--- src/rtl/spi_flash_pkg.sv ---
// Shared constants for the SPI-flash responder: opcodes, FSM encodings and the JEDEC byte picker.
package spi_flash_pkg;

    localparam logic [7:0] OP_READ  = 8'h03;
    localparam logic [7:0] OP_FAST  = 8'h0B;
    localparam logic [7:0] OP_JEDEC = 8'h9F;

    localparam int unsigned DUMMY_BITS = 8;

    typedef logic [2:0] state_t;

    localparam state_t ST_IDLE   = 3'd0;
    localparam state_t ST_CMD    = 3'd1;
    localparam state_t ST_ADDR   = 3'd2;
    localparam state_t ST_DUMMY  = 3'd3;
    localparam state_t ST_DATA   = 3'd4;
    localparam state_t ST_ID     = 3'd5;
    localparam state_t ST_IGNORE = 3'd6;

    function automatic logic [7:0] id_byte(input logic [23:0] id, input logic [1:0] idx);
        logic [7:0] b;
        case (idx)
            2'd0:    b = id[23:16];
            2'd1:    b = id[15:8];
            default: b = id[7:0];
        endcase
        return b;
    endfunction

endpackage

--- src/rtl/spi_flash_responder_sync.sv ---
// Brings the asynchronous SPI pins into the clk domain and derives sck/csb edge pulses.
module spi_pin_sync #(
    parameter int SYNC_STG = 2
) (
    input  logic clk,
    input  logic RSTB,
    input  logic csb_i,
    input  logic sck_i,
    input  logic mosi_i,
    output logic csb_o,
    output logic mosi_o,
    output logic sck_rise_o,
    output logic sck_fall_o,
    output logic csb_fall_o,
    output logic csb_rise_o
);

    logic [SYNC_STG-1:0] csb_q;
    logic [SYNC_STG-1:0] sck_q;
    logic [SYNC_STG-1:0] mosi_q;
    logic                csb_prev_q;
    logic                sck_prev_q;

    // Synchronizer chains plus one extra flop per control pin for edge detection.
    always_ff @(posedge clk) begin
        if (RSTB) begin
            csb_q      <= {SYNC_STG{1'b1}};
            sck_q      <= {SYNC_STG{1'b0}};
            mosi_q     <= {SYNC_STG{1'b0}};
            csb_prev_q <= 1'b1;
            sck_prev_q <= 1'b0;
        end else begin
            csb_q      <= {csb_q[SYNC_STG-2:0], csb_i};
            sck_q      <= {sck_q[SYNC_STG-2:0], sck_i};
            mosi_q     <= {mosi_q[SYNC_STG-2:0], mosi_i};
            csb_prev_q <= csb_q[SYNC_STG-1];
            sck_prev_q <= sck_q[SYNC_STG-1];
        end
    end

    assign csb_o      = csb_q[SYNC_STG-1];
    assign mosi_o     = mosi_q[SYNC_STG-1];
    // sck activity while deselected never reaches the FSM.
    assign sck_rise_o = sck_q[SYNC_STG-1] & ~sck_prev_q & ~csb_o;
    assign sck_fall_o = ~sck_q[SYNC_STG-1] & sck_prev_q & ~csb_o;
    assign csb_fall_o = ~csb_o & csb_prev_q;
    assign csb_rise_o = csb_o & ~csb_prev_q;

endmodule

--- src/rtl/spi_flash_responder.sv ---
// SPI-flash responder (mode 0): READ 0x03 and JEDEC-ID 0x9F served from a synchronous memory port.
// Define SPI_FLASH_FASTREAD_EN to also accept FAST READ 0x0B with 8 dummy clocks.
module spi_flash_responder
    import spi_flash_pkg::*;
#(
    parameter int          ADDR_W   = 24,
    parameter logic [23:0] JEDEC_ID = 24'hEF4016,
    parameter int          SYNC_STG = 2
) (
    input  logic              clk,
    input  logic              RSTB,
    input  logic              spi_csb,
    input  logic              spi_sck,
    input  logic              spi_mosi,
    output logic              spi_miso,
    output logic              spi_miso_oe,
    output logic [ADDR_W-1:0] mem_addr,
    output logic              mem_rd,
    input  logic [7:0]        mem_rdata,
    output logic              busy,
    output logic              cmd_err
);

    logic csb_s, mosi_s, sck_rise_s, sck_fall_s, csb_fall_s, csb_rise_s;

    spi_pin_sync #(.SYNC_STG(SYNC_STG)) u_sync (
        .clk        (clk),
        .RSTB       (RSTB),
        .csb_i      (spi_csb),
        .sck_i      (spi_sck),
        .mosi_i     (spi_mosi),
        .csb_o      (csb_s),
        .mosi_o     (mosi_s),
        .sck_rise_o (sck_rise_s),
        .sck_fall_o (sck_fall_s),
        .csb_fall_o (csb_fall_s),
        .csb_rise_o (csb_rise_s)
    );

    state_t            state_q, state_d;
    logic [4:0]        bit_cnt_q, bit_cnt_d;
    logic [22:0]       shift_q, shift_d;
    logic [ADDR_W-1:0] addr_q, addr_d;
    logic [6:0]        tx_q, tx_d;
    logic [2:0]        tx_cnt_q, tx_cnt_d;
    logic [1:0]        id_idx_q, id_idx_d;
    logic              miso_q, miso_d, oe_q, oe_d;
    logic              rd_q, rd_d, rd_dly_q, err_q, err_d, busy_q;
    logic [7:0]        buf_q;
    logic [23:0]       shift_in_s;
    logic [7:0]        byte_src_s, id_byte_s;
`ifdef SPI_FLASH_FASTREAD_EN
    localparam logic [4:0] DUMMY_LAST = 5'(DUMMY_BITS - 1);
    logic fast_q, fast_d;
`endif

    assign shift_in_s = {shift_q, mosi_s};
    // The first byte after ADDR is needed before it has settled into buf_q.
    assign byte_src_s = rd_dly_q ? mem_rdata : buf_q;
    assign id_byte_s  = id_byte(JEDEC_ID, id_idx_q);

    // Next-state logic for the command FSM, shifters and address counter.
    always_comb begin
        state_d   = state_q;
        bit_cnt_d = bit_cnt_q;
        shift_d   = shift_q;
        addr_d    = addr_q;
        tx_d      = tx_q;
        tx_cnt_d  = tx_cnt_q;
        id_idx_d  = id_idx_q;
        miso_d    = miso_q;
        rd_d      = 1'b0;
        err_d     = 1'b0;
`ifdef SPI_FLASH_FASTREAD_EN
        fast_d    = fast_q;
`endif
        if (csb_s || csb_rise_s) begin
            state_d   = ST_IDLE;
            bit_cnt_d = 5'd0;
            tx_cnt_d  = 3'd0;
        end else begin
            case (state_q)
                ST_IDLE: begin
                    if (csb_fall_s) begin
                        state_d   = ST_CMD;
                        bit_cnt_d = 5'd0;
                    end else begin
                        state_d = ST_IDLE;
                    end
                end
                ST_CMD: begin
                    if (sck_rise_s) begin
                        shift_d = shift_in_s[22:0];
                        if (bit_cnt_q == 5'd7) begin
                            bit_cnt_d = 5'd0;
                            tx_cnt_d  = 3'd0;
                            id_idx_d  = 2'd0;
`ifdef SPI_FLASH_FASTREAD_EN
                            fast_d    = (shift_in_s[7:0] == OP_FAST);
`endif
                            case (shift_in_s[7:0])
                                OP_READ:  state_d = ST_ADDR;
                                OP_JEDEC: state_d = ST_ID;
`ifdef SPI_FLASH_FASTREAD_EN
                                OP_FAST:  state_d = ST_ADDR;
`endif
                                default: begin
                                    state_d = ST_IGNORE;
                                    err_d   = 1'b1;
                                end
                            endcase
                        end else begin
                            bit_cnt_d = bit_cnt_q + 5'd1;
                        end
                    end else begin
                        bit_cnt_d = bit_cnt_q;
                    end
                end
                ST_ADDR: begin
                    if (sck_rise_s) begin
                        shift_d = shift_in_s[22:0];
                        if (bit_cnt_q == 5'd23) begin
                            bit_cnt_d = 5'd0;
                            tx_cnt_d  = 3'd0;
                            addr_d    = shift_in_s[ADDR_W-1:0];
                            rd_d      = 1'b1;
`ifdef SPI_FLASH_FASTREAD_EN
                            state_d   = fast_q ? ST_DUMMY : ST_DATA;
`else
                            state_d   = ST_DATA;
`endif
                        end else begin
                            bit_cnt_d = bit_cnt_q + 5'd1;
                        end
                    end else begin
                        bit_cnt_d = bit_cnt_q;
                    end
                end
`ifdef SPI_FLASH_FASTREAD_EN
                ST_DUMMY: begin
                    if (sck_rise_s) begin
                        if (bit_cnt_q == DUMMY_LAST) begin
                            bit_cnt_d = 5'd0;
                            state_d   = ST_DATA;
                        end else begin
                            bit_cnt_d = bit_cnt_q + 5'd1;
                        end
                    end else begin
                        bit_cnt_d = bit_cnt_q;
                    end
                end
`endif
                ST_DATA: begin
                    if (sck_fall_s) begin
                        if (tx_cnt_q == 3'd0) begin
                            miso_d   = byte_src_s[7];
                            tx_d     = byte_src_s[6:0];
                            tx_cnt_d = 3'd7;
                            addr_d   = addr_q + {{(ADDR_W-1){1'b0}}, 1'b1};
                            rd_d     = 1'b1;
                        end else begin
                            miso_d   = tx_q[6];
                            tx_d     = {tx_q[5:0], 1'b0};
                            tx_cnt_d = tx_cnt_q - 3'd1;
                        end
                    end else begin
                        miso_d = miso_q;
                    end
                end
                ST_ID: begin
                    if (sck_fall_s) begin
                        if (tx_cnt_q == 3'd0) begin
                            miso_d   = id_byte_s[7];
                            tx_d     = id_byte_s[6:0];
                            tx_cnt_d = 3'd7;
                            id_idx_d = (id_idx_q == 2'd2) ? 2'd0 : id_idx_q + 2'd1;
                        end else begin
                            miso_d   = tx_q[6];
                            tx_d     = {tx_q[5:0], 1'b0};
                            tx_cnt_d = tx_cnt_q - 3'd1;
                        end
                    end else begin
                        miso_d = miso_q;
                    end
                end
                ST_IGNORE: state_d = ST_IGNORE;
                default:   state_d = ST_IDLE;
            endcase
        end
        oe_d = (state_d == ST_DATA) || (state_d == ST_ID);
    end

    // State registers; MISO is forced low whenever the output is not enabled.
    always_ff @(posedge clk) begin
        if (RSTB) begin
            state_q   <= ST_IDLE;
            bit_cnt_q <= 5'd0;
            shift_q   <= 23'd0;
            addr_q    <= {ADDR_W{1'b0}};
            tx_q      <= 7'd0;
            tx_cnt_q  <= 3'd0;
            id_idx_q  <= 2'd0;
            miso_q    <= 1'b0;
            oe_q      <= 1'b0;
            rd_q      <= 1'b0;
            rd_dly_q  <= 1'b0;
            err_q     <= 1'b0;
            busy_q    <= 1'b0;
            buf_q     <= 8'd0;
`ifdef SPI_FLASH_FASTREAD_EN
            fast_q    <= 1'b0;
`endif
        end else begin
            state_q   <= state_d;
            bit_cnt_q <= bit_cnt_d;
            shift_q   <= shift_d;
            addr_q    <= addr_d;
            tx_q      <= tx_d;
            tx_cnt_q  <= tx_cnt_d;
            id_idx_q  <= id_idx_d;
            miso_q    <= miso_d & oe_d;
            oe_q      <= oe_d;
            rd_q      <= rd_d;
            rd_dly_q  <= rd_q;
            err_q     <= err_d;
            busy_q    <= ~csb_s;
            buf_q     <= rd_dly_q ? mem_rdata : buf_q;
`ifdef SPI_FLASH_FASTREAD_EN
            fast_q    <= fast_d;
`endif
        end
    end

    assign spi_miso    = miso_q;
    assign spi_miso_oe = oe_q;
    assign mem_addr    = addr_q;
    assign mem_rd      = rd_q;
    assign busy        = busy_q;
    assign cmd_err     = err_q;

endmodule

--- config.mk ---
export PLATFORM = asap7
export DESIGN_NAME = spi_flash_responder
export DESIGN_NICKNAME = d
export VERILOG_FILES = /design/src/rtl/spi_flash_pkg.sv /design/src/rtl/spi_flash_responder_sync.sv /design/src/rtl/spi_flash_responder.sv
export SDC_FILE = /design/constraint.sdc
export NUM_CORES = 1
export LEC_CHECK = 0
export BUFFER_PORTS_ARGS = -buffer_cell BUFx4_ASAP7_75t_R
export CAP_MARGIN = 0
export CORE_MARGIN = 1.2
export CORE_UTILIZATION = 55
export CORNER = BC
export CTS_CLUSTER_SIZE = 20
export DETAILED_ROUTE_END_ITERATION = 8
export PLACE_DENSITY = 0.91
export SLEW_MARGIN = 25
export SYNTH_ARGS = -nofsm -noshare
export SYNTH_HDL_FRONTEND = slang
export SYNTH_SLANG_ARGS = --single-unit
--- constraint.sdc ---
# times in ps, capacitances in fF
create_clock -name clk -period 230 [get_ports clk]
set_clock_uncertainty 5 [all_clocks]
set_input_delay 23 -clock clk [delete_from_list [all_inputs] [get_ports clk]]
set_output_delay 23 -clock clk [all_outputs]
set_load 5 [all_outputs]
Word level (Yosys, flattened, before mapping)
Cells that the tools add are included.

Output and inout bits: 29. Memory bits (writable): 0. Bits of input ports: 13. Bits in read-only memories: 0. Memories kept: 0. Latch bits: 0. Register bits: 89. Logic and storage cells: 133.

Bitwise gates (word level): 15. Div/mod/pow operators: 0. Shift operators: 0. Order comparisons: 0. Mux-type cells: 51. $mul: 0. Equal/unequal tests: 23. $add $sub $neg: 4. Reduce and logical (&&, ||, !) cells: 21.

Operator list (count): two-way mux 24 bit (4); case mux 24 bit (2 select lines) (1); two-way mux 3 bit (11); two-way mux 7 bit (4); two-way mux 5 bit (5); adder 24 x 1 -> 24 bit (second input constant) (1); inequality test 2 bit (second input constant) (9); AND reduction 6 bit (3); case mux 8 bit (2 select lines) (1); == test 3 bit (second input constant) (5); case mux 3 bit (5 select lines) (1); case mux 5 bit (3 select lines) (1); case mux 7 bit (2 select lines) (1); two-way mux 1 bit (11); two-way mux 2 bit (5); case mux 3 bit (3 select lines) (1); == test 8 x 2 -> 1 bit (second input constant) (1); == test 8 bit (second input constant) (1); two-way mux 8 bit (1); inverter 1 bit (8); AND reduction 4 bit (2); OR reduction 2 bit (4); AND 1 bit (7); logical NOT 3 bit (2); 19 further kinds (24).

Longest topological paths before layout
Gate-level depths: netlist of run 1.

Word-level depth: 9. Mapped depth: 8. Gate-level depth less buffers: 6.

By module
From an unflattened synthesis of run 1, not the netlist that was laid out.

Cells, all modules: 596. Area total of the unflattened synthesis: 72.375 µm².

By module, submodules not included: spi_flash_responder (seq. area each 23.620 µm², instances 1, area an instance 68.511 µm², cells an instance 571); spi_pin_sync (seq. area each 2.333 µm², instances 1, area an instance 3.864 µm², cells an instance 25).

Worst setup path before layout of run 1
No wires, ideal clock.

Path type: register to register. Start: register addr_q[0], in the netlist mem_addr[0]. End: register addr_q[20], in the netlist mem_addr[20]. Path slack: 9.3 ps. Arrival time: 200.7 ps. Buffers on the path: 1. Period minus slack after synthesis: 220.7 ps. Stages on the path, launching flop included: 7. Data required time: 209.9 ps. Library setup time: 15.1 ps. Cells stage by stage: DFFHQNx1 > OR4x1 > OR4x1 > BUFx2 > OR5x1 > AOI21x1 > OA21x2.

Longest elaborated chain between the ends: 4.

Ends and longest elaborated chain: start, declared (line spi_flash_responder.sv:43) `logic [ADDR_W-1:0] addr_q, addr_d;`; start signal, assigned (line spi_flash_responder.sv:199) `addr_q <= {ADDR_W{1'b0}};`; start signal, assigned (line spi_flash_responder.sv:217) `addr_q <= addr_d;`; adder 24 x 1 -> 24 bit (line spi_flash_responder.sv:159) `addr_d = addr_q + {{(ADDR_W-1){1'b0}}, 1'b1};`; two-way mux 24 bit (line spi_flash_responder.sv:155) `if (tx_cnt_q == 3'd0) begin`; two-way mux 24 bit (line spi_flash_responder.sv:154) `if (sck_fall_s) begin`; case mux 24 bit (2 select lines) (line spi_flash_responder.sv:82) `case (state_q)`.

No other way between the ends. The select of a mux whose other input is x is not followed. A chain may end at the register's enable or synchronous reset.

Final worst setup path of run 1
Start: register bit_cnt_q[2]. End: register addr_q[14], in the netlist mem_addr[14].

Longest elaborated chain between the ends: 3.

Ends and longest elaborated chain: start, declared (line spi_flash_responder.sv:41) `logic [4:0] bit_cnt_q, bit_cnt_d;`; start signal, assigned (line spi_flash_responder.sv:215) `bit_cnt_q <= bit_cnt_d;`; == test 5 bit (line spi_flash_responder.sv:122) `if (bit_cnt_q == 5'd23) begin`; inequality test 2 bit (no source line); AND reduction 6 bit (no source line).

No other way between the ends.

==> qor.log, run 1 <==
qor: placed_design.gp_congestion 0.576
qor: critical_path.setup.worst_path.end_class flip-flop
qor: synth.ys_seq_area_share 36.8%
qor: critical_path.worst_ep_required_time 260 ps
qor: floorplan.start_util 56.8%
qor: critical_path.r2r.worst_path.cells 5
qor: critical_path.regToRegStartpoint bit_cnt_q[2]$_SDFFE_PP0P_
qor: global_route.globalRoute.busiestLayer M3
qor: cells_and_area.antenna-diode-count 0
qor: cells_and_area.fillerInstances 607
qor: synth.yosysWarningCount 1
qor: sta.finalCritPeriodShare 97.7%
qor: routing.totalWireLength 1450 microns
qor: sta.postLayoutSetupSlackWorst 5.37 ps
qor: global_route.grt_max_degree 60
qor: synth.synthesis.nets 574
qor: critical_path.cp-start-kind flip-flop
qor: clock_tree.insertion_delay 49 ps
qor: sta.final_max_slew_viol_count 0
qor: placed_design.portBuffers 41
qor: synth.netlist_instances 561
qor: sta.rsz0062_at_grt false
qor: sta.timing_worst_slew_pin_value 121 ps
qor: cells_and_area.area_delta_synth_final 12.9%
qor: min_path.holdCritPathClass in -> reg
qor: synth.syn_area 70.6 sq um
qor: min_path.hold_path_depth 4
qor: cells_and_area.layout.nets 625
qor: min_path.worst_hold_startpoint mem_rdata[7]
qor: sta.finalHoldViolations 0
qor: power_and_ir_drop.post-layout-total-power 1.03 mW
qor: routing.first_pass_iters 4
qor: flow_run.max-cap-violations 0
qor: min_path.holdPathEnd buf_q[7]$_SDFF_PP0_
qor: floorplan.num_rows 41
qor: floorplan.dieWidth 13.7 microns
qor: routing.route.detailed.wl_per_inst 2.07 microns
qor: clock_tree.clk_pin_slew_worst_setup_hold_paths 20 ps
qor: critical_path.arrival 255 ps
qor: sta.finalSetupViolCount 0
qor: routing.drt_iter0_drc 165
qor: power_and_ir_drop.leakage_power_total 55.2 nW
qor: global_route.wire_length_of_the_first_global_routing_pass 2360 microns
qor: synth.syn_avg_cell_area 0.126 sq um
qor: critical_path.setup.worst_path.start bit_cnt_q[2]$_SDFFE_PP0P_
qor: clock_tree.number_of_buffers_added_by_the_clock_tree_synthesis_step 9
qor: clock_tree.cts_htree_levels 3
qor: critical_path.crit_buf_inv 0
qor: critical_path.reg2reg_to mem_addr[14]$_SDFFE_PP0P_
qor: critical_path.regToRegSetupSlack 5 ps
qor: critical_path.worstSetupPathType reg -> reg
qor: critical_path.timing.critical_path.slowest_stage_cell DFFHQNx1_ASAP7_75t_R
qor: routing.ant_nets 0
qor: global_route.globalRouteTotalUtil 9.24%
qor: global_route.use_m4 2.79%
qor: cells_and_area.ratio_of_cells_with_drive_above_1_in_the_final_layout 33.7%
qor: clock_tree.hold_buffers 10
qor: clock_tree.cts_root_buf BUFx4_ASAP7_75t_R
qor: global_route.gr-total-overflow 0
qor: sta.timing.fmax 4.45 GHz
qor: global_route.grt.m3_usage 20.0%
qor: power_and_ir_drop.ir_drop 7.87 mV
qor: power_and_ir_drop.cellPowerDensity 12900 mW/mm^2
qor: routing.detail_route.drc_violations 0
qor: floorplan.die_area 188 sq um
qor: critical_path.cp_slowest_stage_delay 53 ps
qor: clock_tree.ctsLongestPathBuffers 2
qor: critical_path.cp_cell_sequence NOR3x1, AND5x1, AO33x2, OA211x2, AOI211x1
qor: critical_path.worst_path_dominant_cell_family compound AO/OA/AOI/OAI gates
qor: synth.synth_cell_types 36
qor: sta.maxSlewHeadroom 62.2%
qor: clock_tree.tritoncts built
qor: synth.synth_seq_cells 89
qor: status.status complete, no violations
qor: floorplan.i_o_pin_count 42
qor: clock_tree.cts_resized 0
qor: critical_path.crit_path_max_fanout 13
qor: global_route.first_global_vias 5028
qor: floorplan.die_h 13.7 microns
qor: clock_tree.cts_setup_buffers 0
qor: routing.vias_post_dr 5565
qor: sta.fin_tns_setup 0 ps
qor: routing.average_via_count_per_standard_cell 7.96
qor: global_route.grt_util_m2 19.5%
qor: placed_design.place_ws 13.3 ps
qor: clock_tree.clock_sinks 89
qor: sta.minimum_period_implied_by_the_final_worst_setup_slack 225 ps
qor: placed_design.dp_hpwl 1040 microns
qor: floorplan.core_area 124 sq um
-- routing by layer --
metal	wire length, microns	vias up
M3	750	409
M6	0	0
M4	153	44
M7	0	-
M1	-	2108
M5	40	0
M2	504	3004
-- cells in the final DEF, fill, tap and decap left out, types with 2 or more instances in the layout --
| cell | synthesis | final |
|---|---|---|
| BUFx3_ASAP7_75t_R | 6 | 25 |
| BUFx6f_ASAP7_75t_R | 0 | 4 |
| AO33x2_ASAP7_75t_R | 3 | 3 |
| AOI221x1_ASAP7_75t_R | 2 | 2 |
| NAND3x1_ASAP7_75t_R | 2 | 2 |
| OA33x2_ASAP7_75t_R | 3 | 3 |
| BUFx4_ASAP7_75t_R | 0 | 50 |
| AO21x1_ASAP7_75t_R | 29 | 29 |
| AOI21x1_ASAP7_75t_R | 7 | 7 |
| OA31x2_ASAP7_75t_R | 7 | 7 |
| AND3x1_ASAP7_75t_R | 16 | 16 |
| OAI22x1_ASAP7_75t_R | 2 | 2 |
| AND2x2_ASAP7_75t_R | 20 | 20 |
| OR2x2_ASAP7_75t_R | 12 | 12 |
| INVx1_ASAP7_75t_R | 65 | 65 |
| OA211x2_ASAP7_75t_R | 42 | 42 |
| AO22x1_ASAP7_75t_R | 2 | 2 |
| AND4x1_ASAP7_75t_R | 11 | 11 |
| DFFHQNx1_ASAP7_75t_R | 89 | 89 |
| NOR3x1_ASAP7_75t_R | 3 | 3 |
| OR3x1_ASAP7_75t_R | 28 | 28 |
| NAND2x1_ASAP7_75t_R | 53 | 53 |
| AND5x1_ASAP7_75t_R | 6 | 6 |
| BUFx4f_ASAP7_75t_R | 0 | 2 |
| AO221x1_ASAP7_75t_R | 3 | 3 |
| BUFx2_ASAP7_75t_R | 35 | 14 |
| OA21x2_ASAP7_75t_R | 19 | 19 |
| NOR2x1_ASAP7_75t_R | 27 | 27 |
| AOI211x1_ASAP7_75t_R | 5 | 5 |
| OAI21x1_ASAP7_75t_R | 17 | 17 |
| OR5x1_ASAP7_75t_R | 6 | 6 |
| OR4x1_ASAP7_75t_R | 20 | 20 |
| AO32x1_ASAP7_75t_R | 15 | 15 |
-- power by group --
| part | internal [mW] | switching [mW] | leakage, nW | total [mW] |
|---|---|---|---|---|
| Combinational | 0.0147 | 0.0178 | 38.9 | 0.0325 |
| Sequential | 0.581 | 0.00221 | 14.6 | 0.583 |
| Clock | 0.218 | 0.196 | 1.67 | 0.414 |
-- cells by family (layout without fill, tap and decap cells) --
family	count (synthesis)	in the layout	synth area share [%]
and+or+nand+nor	205	205	27.1
xor gates and xnor gates	2	2	0.455
DFF	89	89	36.8
buffers and inverters	106	162	8.39
AOI/OAI and AO/OA	159	159	27.2
-- flip-flops by register name, indices dropped and copies added, names as in the netlist, 2 cells and up --
name           count
u_sync.mosi_q      2
id_idx_q           2
u_sync.csb_q       2
buf_q              8
mem_addr          24
state_q            3
shift_q           23
bit_cnt_q          5
tx_q               7
tx_cnt_q           3
u_sync.sck_q       2
-- how the worst max path moves through the flow --
| stage | cells past startpoint | to |
|---|---|---|
| 2_1_floorplan | 6 | mem_addr[20]$_SDFFE_PP0P_ |
| 3_3_place_gp | 5 | mem_addr[23]$_SDFFE_PP0P_ |
| 3_5_place_dp | 5 | mem_addr[23]$_SDFFE_PP0P_ |
| 4_1_cts | 5 | mem_addr[14]$_SDFFE_PP0P_ |
| 5_1_grt | 5 | mem_addr[14]$_SDFFE_PP0P_ |
| 6_report | 5 | mem_addr[14]$_SDFFE_PP0P_ |
-- layout make-up --
cell class | count | area (sq um) | area share (%)
Clock buffer | 16 | 2.04 | 2.56
Inverter | 65 | 2.84 | 3.57
Tap cell | 82 | 2.39 | 3.00
Sequential cell | 89 | 26.0 | 32.6
Timing Repair Buffer | 81 | 7.76 | 9.73
Multi-Input combinational cell | 366 | 38.7 | 48.6
-- per-stage QoR --
stage / instance area [sq um] / utilization, % / cells / hold slack [ps]
2_1_floorplan: 70.6 / - / 561 / 20.2
3_3_place_gp: 76.8 / 61.8 / 672 / 26.0
3_5_place_dp: 76.8 / 61.8 / 672 / 26.4
4_1_cts: 79.6 / 64.0 / 698 / 1.75
5_1_grt: 79.7 / 64.1 / 699 / 0.840
6_report: 79.7 / 64.1 / 699 / 2.29
-- synthesized netlist by cell type --
library cell          count  area, sq um
NAND2x2_ASAP7_75t_R       1        0.146
OR2x2_ASAP7_75t_R        12         1.05
AO32x1_ASAP7_75t_R       15         1.75
OA211x2_ASAP7_75t_R      42         4.90
AND3x1_ASAP7_75t_R       16         1.40
NOR3x1_ASAP7_75t_R        3        0.481
OR4x1_ASAP7_75t_R        20         2.04
INVx1_ASAP7_75t_R        65         2.84
OR5x1_ASAP7_75t_R         6        0.700
AO33x2_ASAP7_75t_R        3        0.437
BUFx2_ASAP7_75t_R        35         2.55
OR3x1_ASAP7_75t_R        28         2.45
OA33x2_ASAP7_75t_R        3        0.437
DFFHQNx1_ASAP7_75t_R     89         26.0
NOR2x1_ASAP7_75t_R       27         2.36
AO31x2_ASAP7_75t_R        1        0.233
NAND2x1_ASAP7_75t_R      53         4.64
OA31x2_ASAP7_75t_R        7         1.53
XNOR2x2_ASAP7_75t_R       1        0.160
OAI22x1_ASAP7_75t_R       2        0.292
AND4x1_ASAP7_75t_R       11         1.12
XOR2x2_ASAP7_75t_R        1        0.160
OAI21x1_ASAP7_75t_R      17         1.98
AND2x2_ASAP7_75t_R       20         1.75
AND5x1_ASAP7_75t_R        6        0.700
OA221x2_ASAP7_75t_R       1        0.233
NAND3x1_ASAP7_75t_R       2        0.321
AOI22x1_ASAP7_75t_R       1        0.146
AOI221x1_ASAP7_75t_R      2        0.408
AOI211x1_ASAP7_75t_R      5        0.875
AOI21x1_ASAP7_75t_R       7        0.816
OA21x2_ASAP7_75t_R       19         1.94
AO221x1_ASAP7_75t_R       3        0.437
AO21x1_ASAP7_75t_R       29         2.54
AO22x1_ASAP7_75t_R        2        0.262
BUFx3_ASAP7_75t_R         6        0.525
-- tightest hold or removal path: cells and delay by family --
kind / cells / cell delay [ps]
compound gates: 1 / 8
buf+inv: 1 / 16
simple gates: 2 / 22
No activity file was read; power rests on OpenSTA's default activity.
==> inputs of run 2 (changes only) <==
--- a/config.mk
+++ b/config.mk
@@ -8,11 +8,11 @@
 export BUFFER_PORTS_ARGS = -buffer_cell BUFx4_ASAP7_75t_R
 export CAP_MARGIN = 0
 export CORE_MARGIN = 1.2
-export CORE_UTILIZATION = 55
+export CORE_UTILIZATION = 65
 export CORNER = BC
 export CTS_CLUSTER_SIZE = 20
 export DETAILED_ROUTE_END_ITERATION = 8
-export PLACE_DENSITY = 0.91
+export PLACE_DENSITY = 0.95
 export SLEW_MARGIN = 25
 export SYNTH_ARGS = -nofsm -noshare
 export SYNTH_HDL_FRONTEND = slang
==> constraint.sdc (replaced) <==
# times in ps, capacitances in fF
create_clock -name clk -period 285 [get_ports clk]
set_clock_uncertainty 5 [all_clocks]
set_input_delay 28.5 -clock clk [delete_from_list [all_inputs] [get_ports clk]]
set_output_delay 28.5 -clock clk [all_outputs]
set_load 5 [all_outputs]
==> qor.log, run 2 (same netlist as run 1, synthesis figures left out) <==
qor: sta.postLayoutSetupSlackWorst 20.7 ps [+15.3 ps]
qor: critical_path.worst_ep_required_time 317 ps [+57 ps]
qor: cells_and_area.area_delta_synth_final 10.3%
qor: global_route.globalRouteTotalUtil 10.4% [+1.2 points]
qor: sta.timing_worst_slew_pin_value 104 ps [-16.8 ps]
qor: sta.final_max_slew_viol_count 0 [unchanged]
qor: routing.detail_route.drc_violations 0 [unchanged]
qor: clock_tree.insertion_delay 49 ps [about the same]
qor: critical_path.setup.worst_path.end_class flip-flop
qor: placed_design.place_ws 33.7 ps [+20.4 ps]
qor: placed_design.postPlaceCellArea 75.3 sq um [-2.0%]
qor: sta.fin_tns_setup 0 ps [unchanged]
qor: cells_and_area.layout.nets 607 [-2.9%]
qor: placed_design.dp_hpwl 980 microns [-5.4%]
qor: clock_tree.number_of_buffers_added_by_the_clock_tree_synthesis_step 9 [unchanged]
qor: floorplan.i_o_pin_count 42 [unchanged]
qor: power_and_ir_drop.ir_drop 5.13 mV [-35%]
qor: critical_path.crit_path_max_fanout 15 [+2]
qor: power_and_ir_drop.leakage_power_total 52.6 nW [-4.6%]
qor: cells_and_area.ratio_of_cells_with_drive_above_1_in_the_final_layout 31.7% [-2.0 points]
qor: floorplan.die_area 164 sq um [-13%]
qor: global_route.gr-total-overflow 0 [unchanged]
qor: critical_path.arrival 296 ps [+42 ps]
qor: flow_run.max-cap-violations 0 [unchanged]
qor: clock_tree.cts_htree_levels 3 [unchanged]
qor: cells_and_area.final_cell_area 77.8 sq um [-2.3%]
qor: routing.wl_m3 713 microns [-4.9%]
qor: routing.ant_nets 0 [unchanged]
qor: cells_and_area.largest_register_ff_count 24 [unchanged]
qor: routing.vias_post_dr 5408 [-2.8%]
qor: floorplan.num_rows 38 [-7.3%]
qor: routing.post_route_m2_wirelength 480 microns [-4.8%]
qor: floorplan.start_util 66.3% [+9.6 points]
qor: clock_tree.cts_root_buf BUFx2_ASAP7_75t_R
qor: routing.average_via_count_per_standard_cell 8.01 [+0.63%]
qor: routing.m4_length 168 microns [+9.8%]
qor: routing.first_pass_iters 4 [unchanged]
qor: placed_design.gp_congestion 0.579 [+0.45%]
qor: clock_tree.clk_pin_slew_worst_setup_hold_paths 32 ps [+12 ps]
qor: global_route.wire_length_of_the_first_global_routing_pass 2290 microns [-3.0%]
qor: cells_and_area.mostFrequentLayoutCells DFFHQNx1_ASAP7_75t_R (89), INVx1_ASAP7_75t_R (65), NAND2x1_ASAP7_75t_R (53), OA211x2_ASAP7_75t_R (42), BUFx4_ASAP7_75t_R (41)
qor: clock_tree.ctsLongestPathBuffers 2 [unchanged]
qor: global_route.grt_max_degree 60 [unchanged]
qor: sta.maxSlewHeadroom 67.4% [+5.2 points]
qor: sta.rsz0062_at_grt false
qor: routing.totalWireLength 1400 microns [-3.5%]
qor: cells_and_area.fillerInstances 479 [-21%]
qor: critical_path.worstSetupPathType reg -> reg
qor: critical_path.cp-start-kind flip-flop
qor: floorplan.dieWidth 12.8 microns [-6.6%]
qor: clock_tree.tritoncts built
qor: floorplan.die_h 12.8 microns [-6.6%]
qor: placed_design.portBuffers 41 [unchanged]
qor: routing.drt_iter0_drc 220 [+33%]
qor: clock_tree.clock_sinks 89 [unchanged]
qor: cells_and_area.antenna-diode-count 0 [unchanged]
qor: clock_tree.cts_setup_buffers 0 [unchanged]
qor: floorplan.core_area 106 sq um [-14%]
qor: sta.timing.fmax 3.78 GHz [-15%]
qor: power_and_ir_drop.cellPowerDensity 10700 mW/mm^2 [-17%]
qor: global_route.first_global_vias 4902 [-2.5%]
qor: sta.finalCritPeriodShare 92.8% [-4.9 points]
qor: min_path.holdCritPathClass in -> reg
qor: sta.finalSetupViolCount 0 [unchanged]
qor: status.status complete, no violations
qor: sta.finalHoldViolations 0 [unchanged]
qor: cells_and_area.most_frequent_standard_cell_in_the_layout_excluding_fill_and_tap_cells DFFHQNx1_ASAP7_75t_R
qor: routing.route.detailed.wl_per_inst 2.07 microns [about the same]
qor: sta.minimum_period_implied_by_the_final_worst_setup_slack 264 ps [+39.7 ps]
run 2: cell types whose count changed in the layout (fill, tap and decap cells not counted):
cell | before | now
BUFx2_ASAP7_75t_R | 14 | 18
BUFx3_ASAP7_75t_R | 25 | 14
INVx3_ASAP7_75t_R | 0 | 2
BUFx4_ASAP7_75t_R | 50 | 41
BUFx4f_ASAP7_75t_R | 2 | 0
BUFx24_ASAP7_75t_R | 1 | 2
BUFx6f_ASAP7_75t_R | 4 | 1
run 2: worst max-delay path, stage by stage (launching register included):
cell and delay, ps:
DFFHQNx1_ASAP7_75t_R 55, OR4x1_ASAP7_75t_R 42, OR4x1_ASAP7_75t_R 61, BUFx3_ASAP7_75t_R 32
OR4x1_ASAP7_75t_R 27, AO21x1_ASAP7_75t_R 16, AOI21x1_ASAP7_75t_R 9
run 2: what timing repair did:
item,CTS,global route
hold buffers,7,0
gates resized for setup,0,0
hold endpoints to repair,5,0
run 2: through the flow:
step	hold WS (ps)	power [mW]	instances	util [%]
2_1_floorplan	25.4	0.504	561	-
6_report	2.97	0.833	675	73.2
5_1_grt	0.0165	0.845	675	73.2
3_3_place_gp	25.8	0.511	652	70.8
4_1_cts	1.47	0.833	675	73.2
3_5_place_dp	26.7	0.511	652	70.8
run 2: cell type report:
cell class	instances	area [sq um]	share of cell area, %
multi-input cells	366	38.7	49.7
flip-flops and latches	89	26.0	33.3
repair buffers	63	6.07	7.79
inverters	65	2.84	3.65
well taps	76	2.22	2.85
clock buffers	14	1.91	2.45
clock inverters	2	0.146	0.187
run 2: final timing paths:
path | cells past startpoint | endpoint | slack, ps | from
worst min register to register | 1 | u_sync.mosi_q[1]$_SDFF_PP0_ | 27 | u_sync.mosi_q[0]$_SDFF_PP0_
worst max register to register | 6 | mem_addr[13]$_SDFFE_PP0P_ | 21 | mem_addr[0]$_SDFFE_PP0P_
worst max-delay path | 6 | mem_addr[13]$_SDFFE_PP0P_ | 21 | mem_addr[0]$_SDFFE_PP0P_
worst min-delay path | 3 | u_sync.csb_q[0]$_SDFF_PP1_ | 3 | spi_csb
run 2: where the power goes:
group | switching, mW | internal [mW] | total, mW
clock | 0.165 | 0.173 | 0.338
combinational | 0.0131 | 0.0103 | 0.0235
sequential | 0.00230 | 0.469 | 0.472
run 2: routing by layer:
metal  vias to the layer above  track usage (%)  part of all wire, %
M1                        2072                -                    -
M2                        2860             23.8                   34
M3                         437             21.8                   51
M4                          39             2.08                   12
M5                           0             2.67                  2.6
M6                           0                0                    0
M7                           -                0                    0
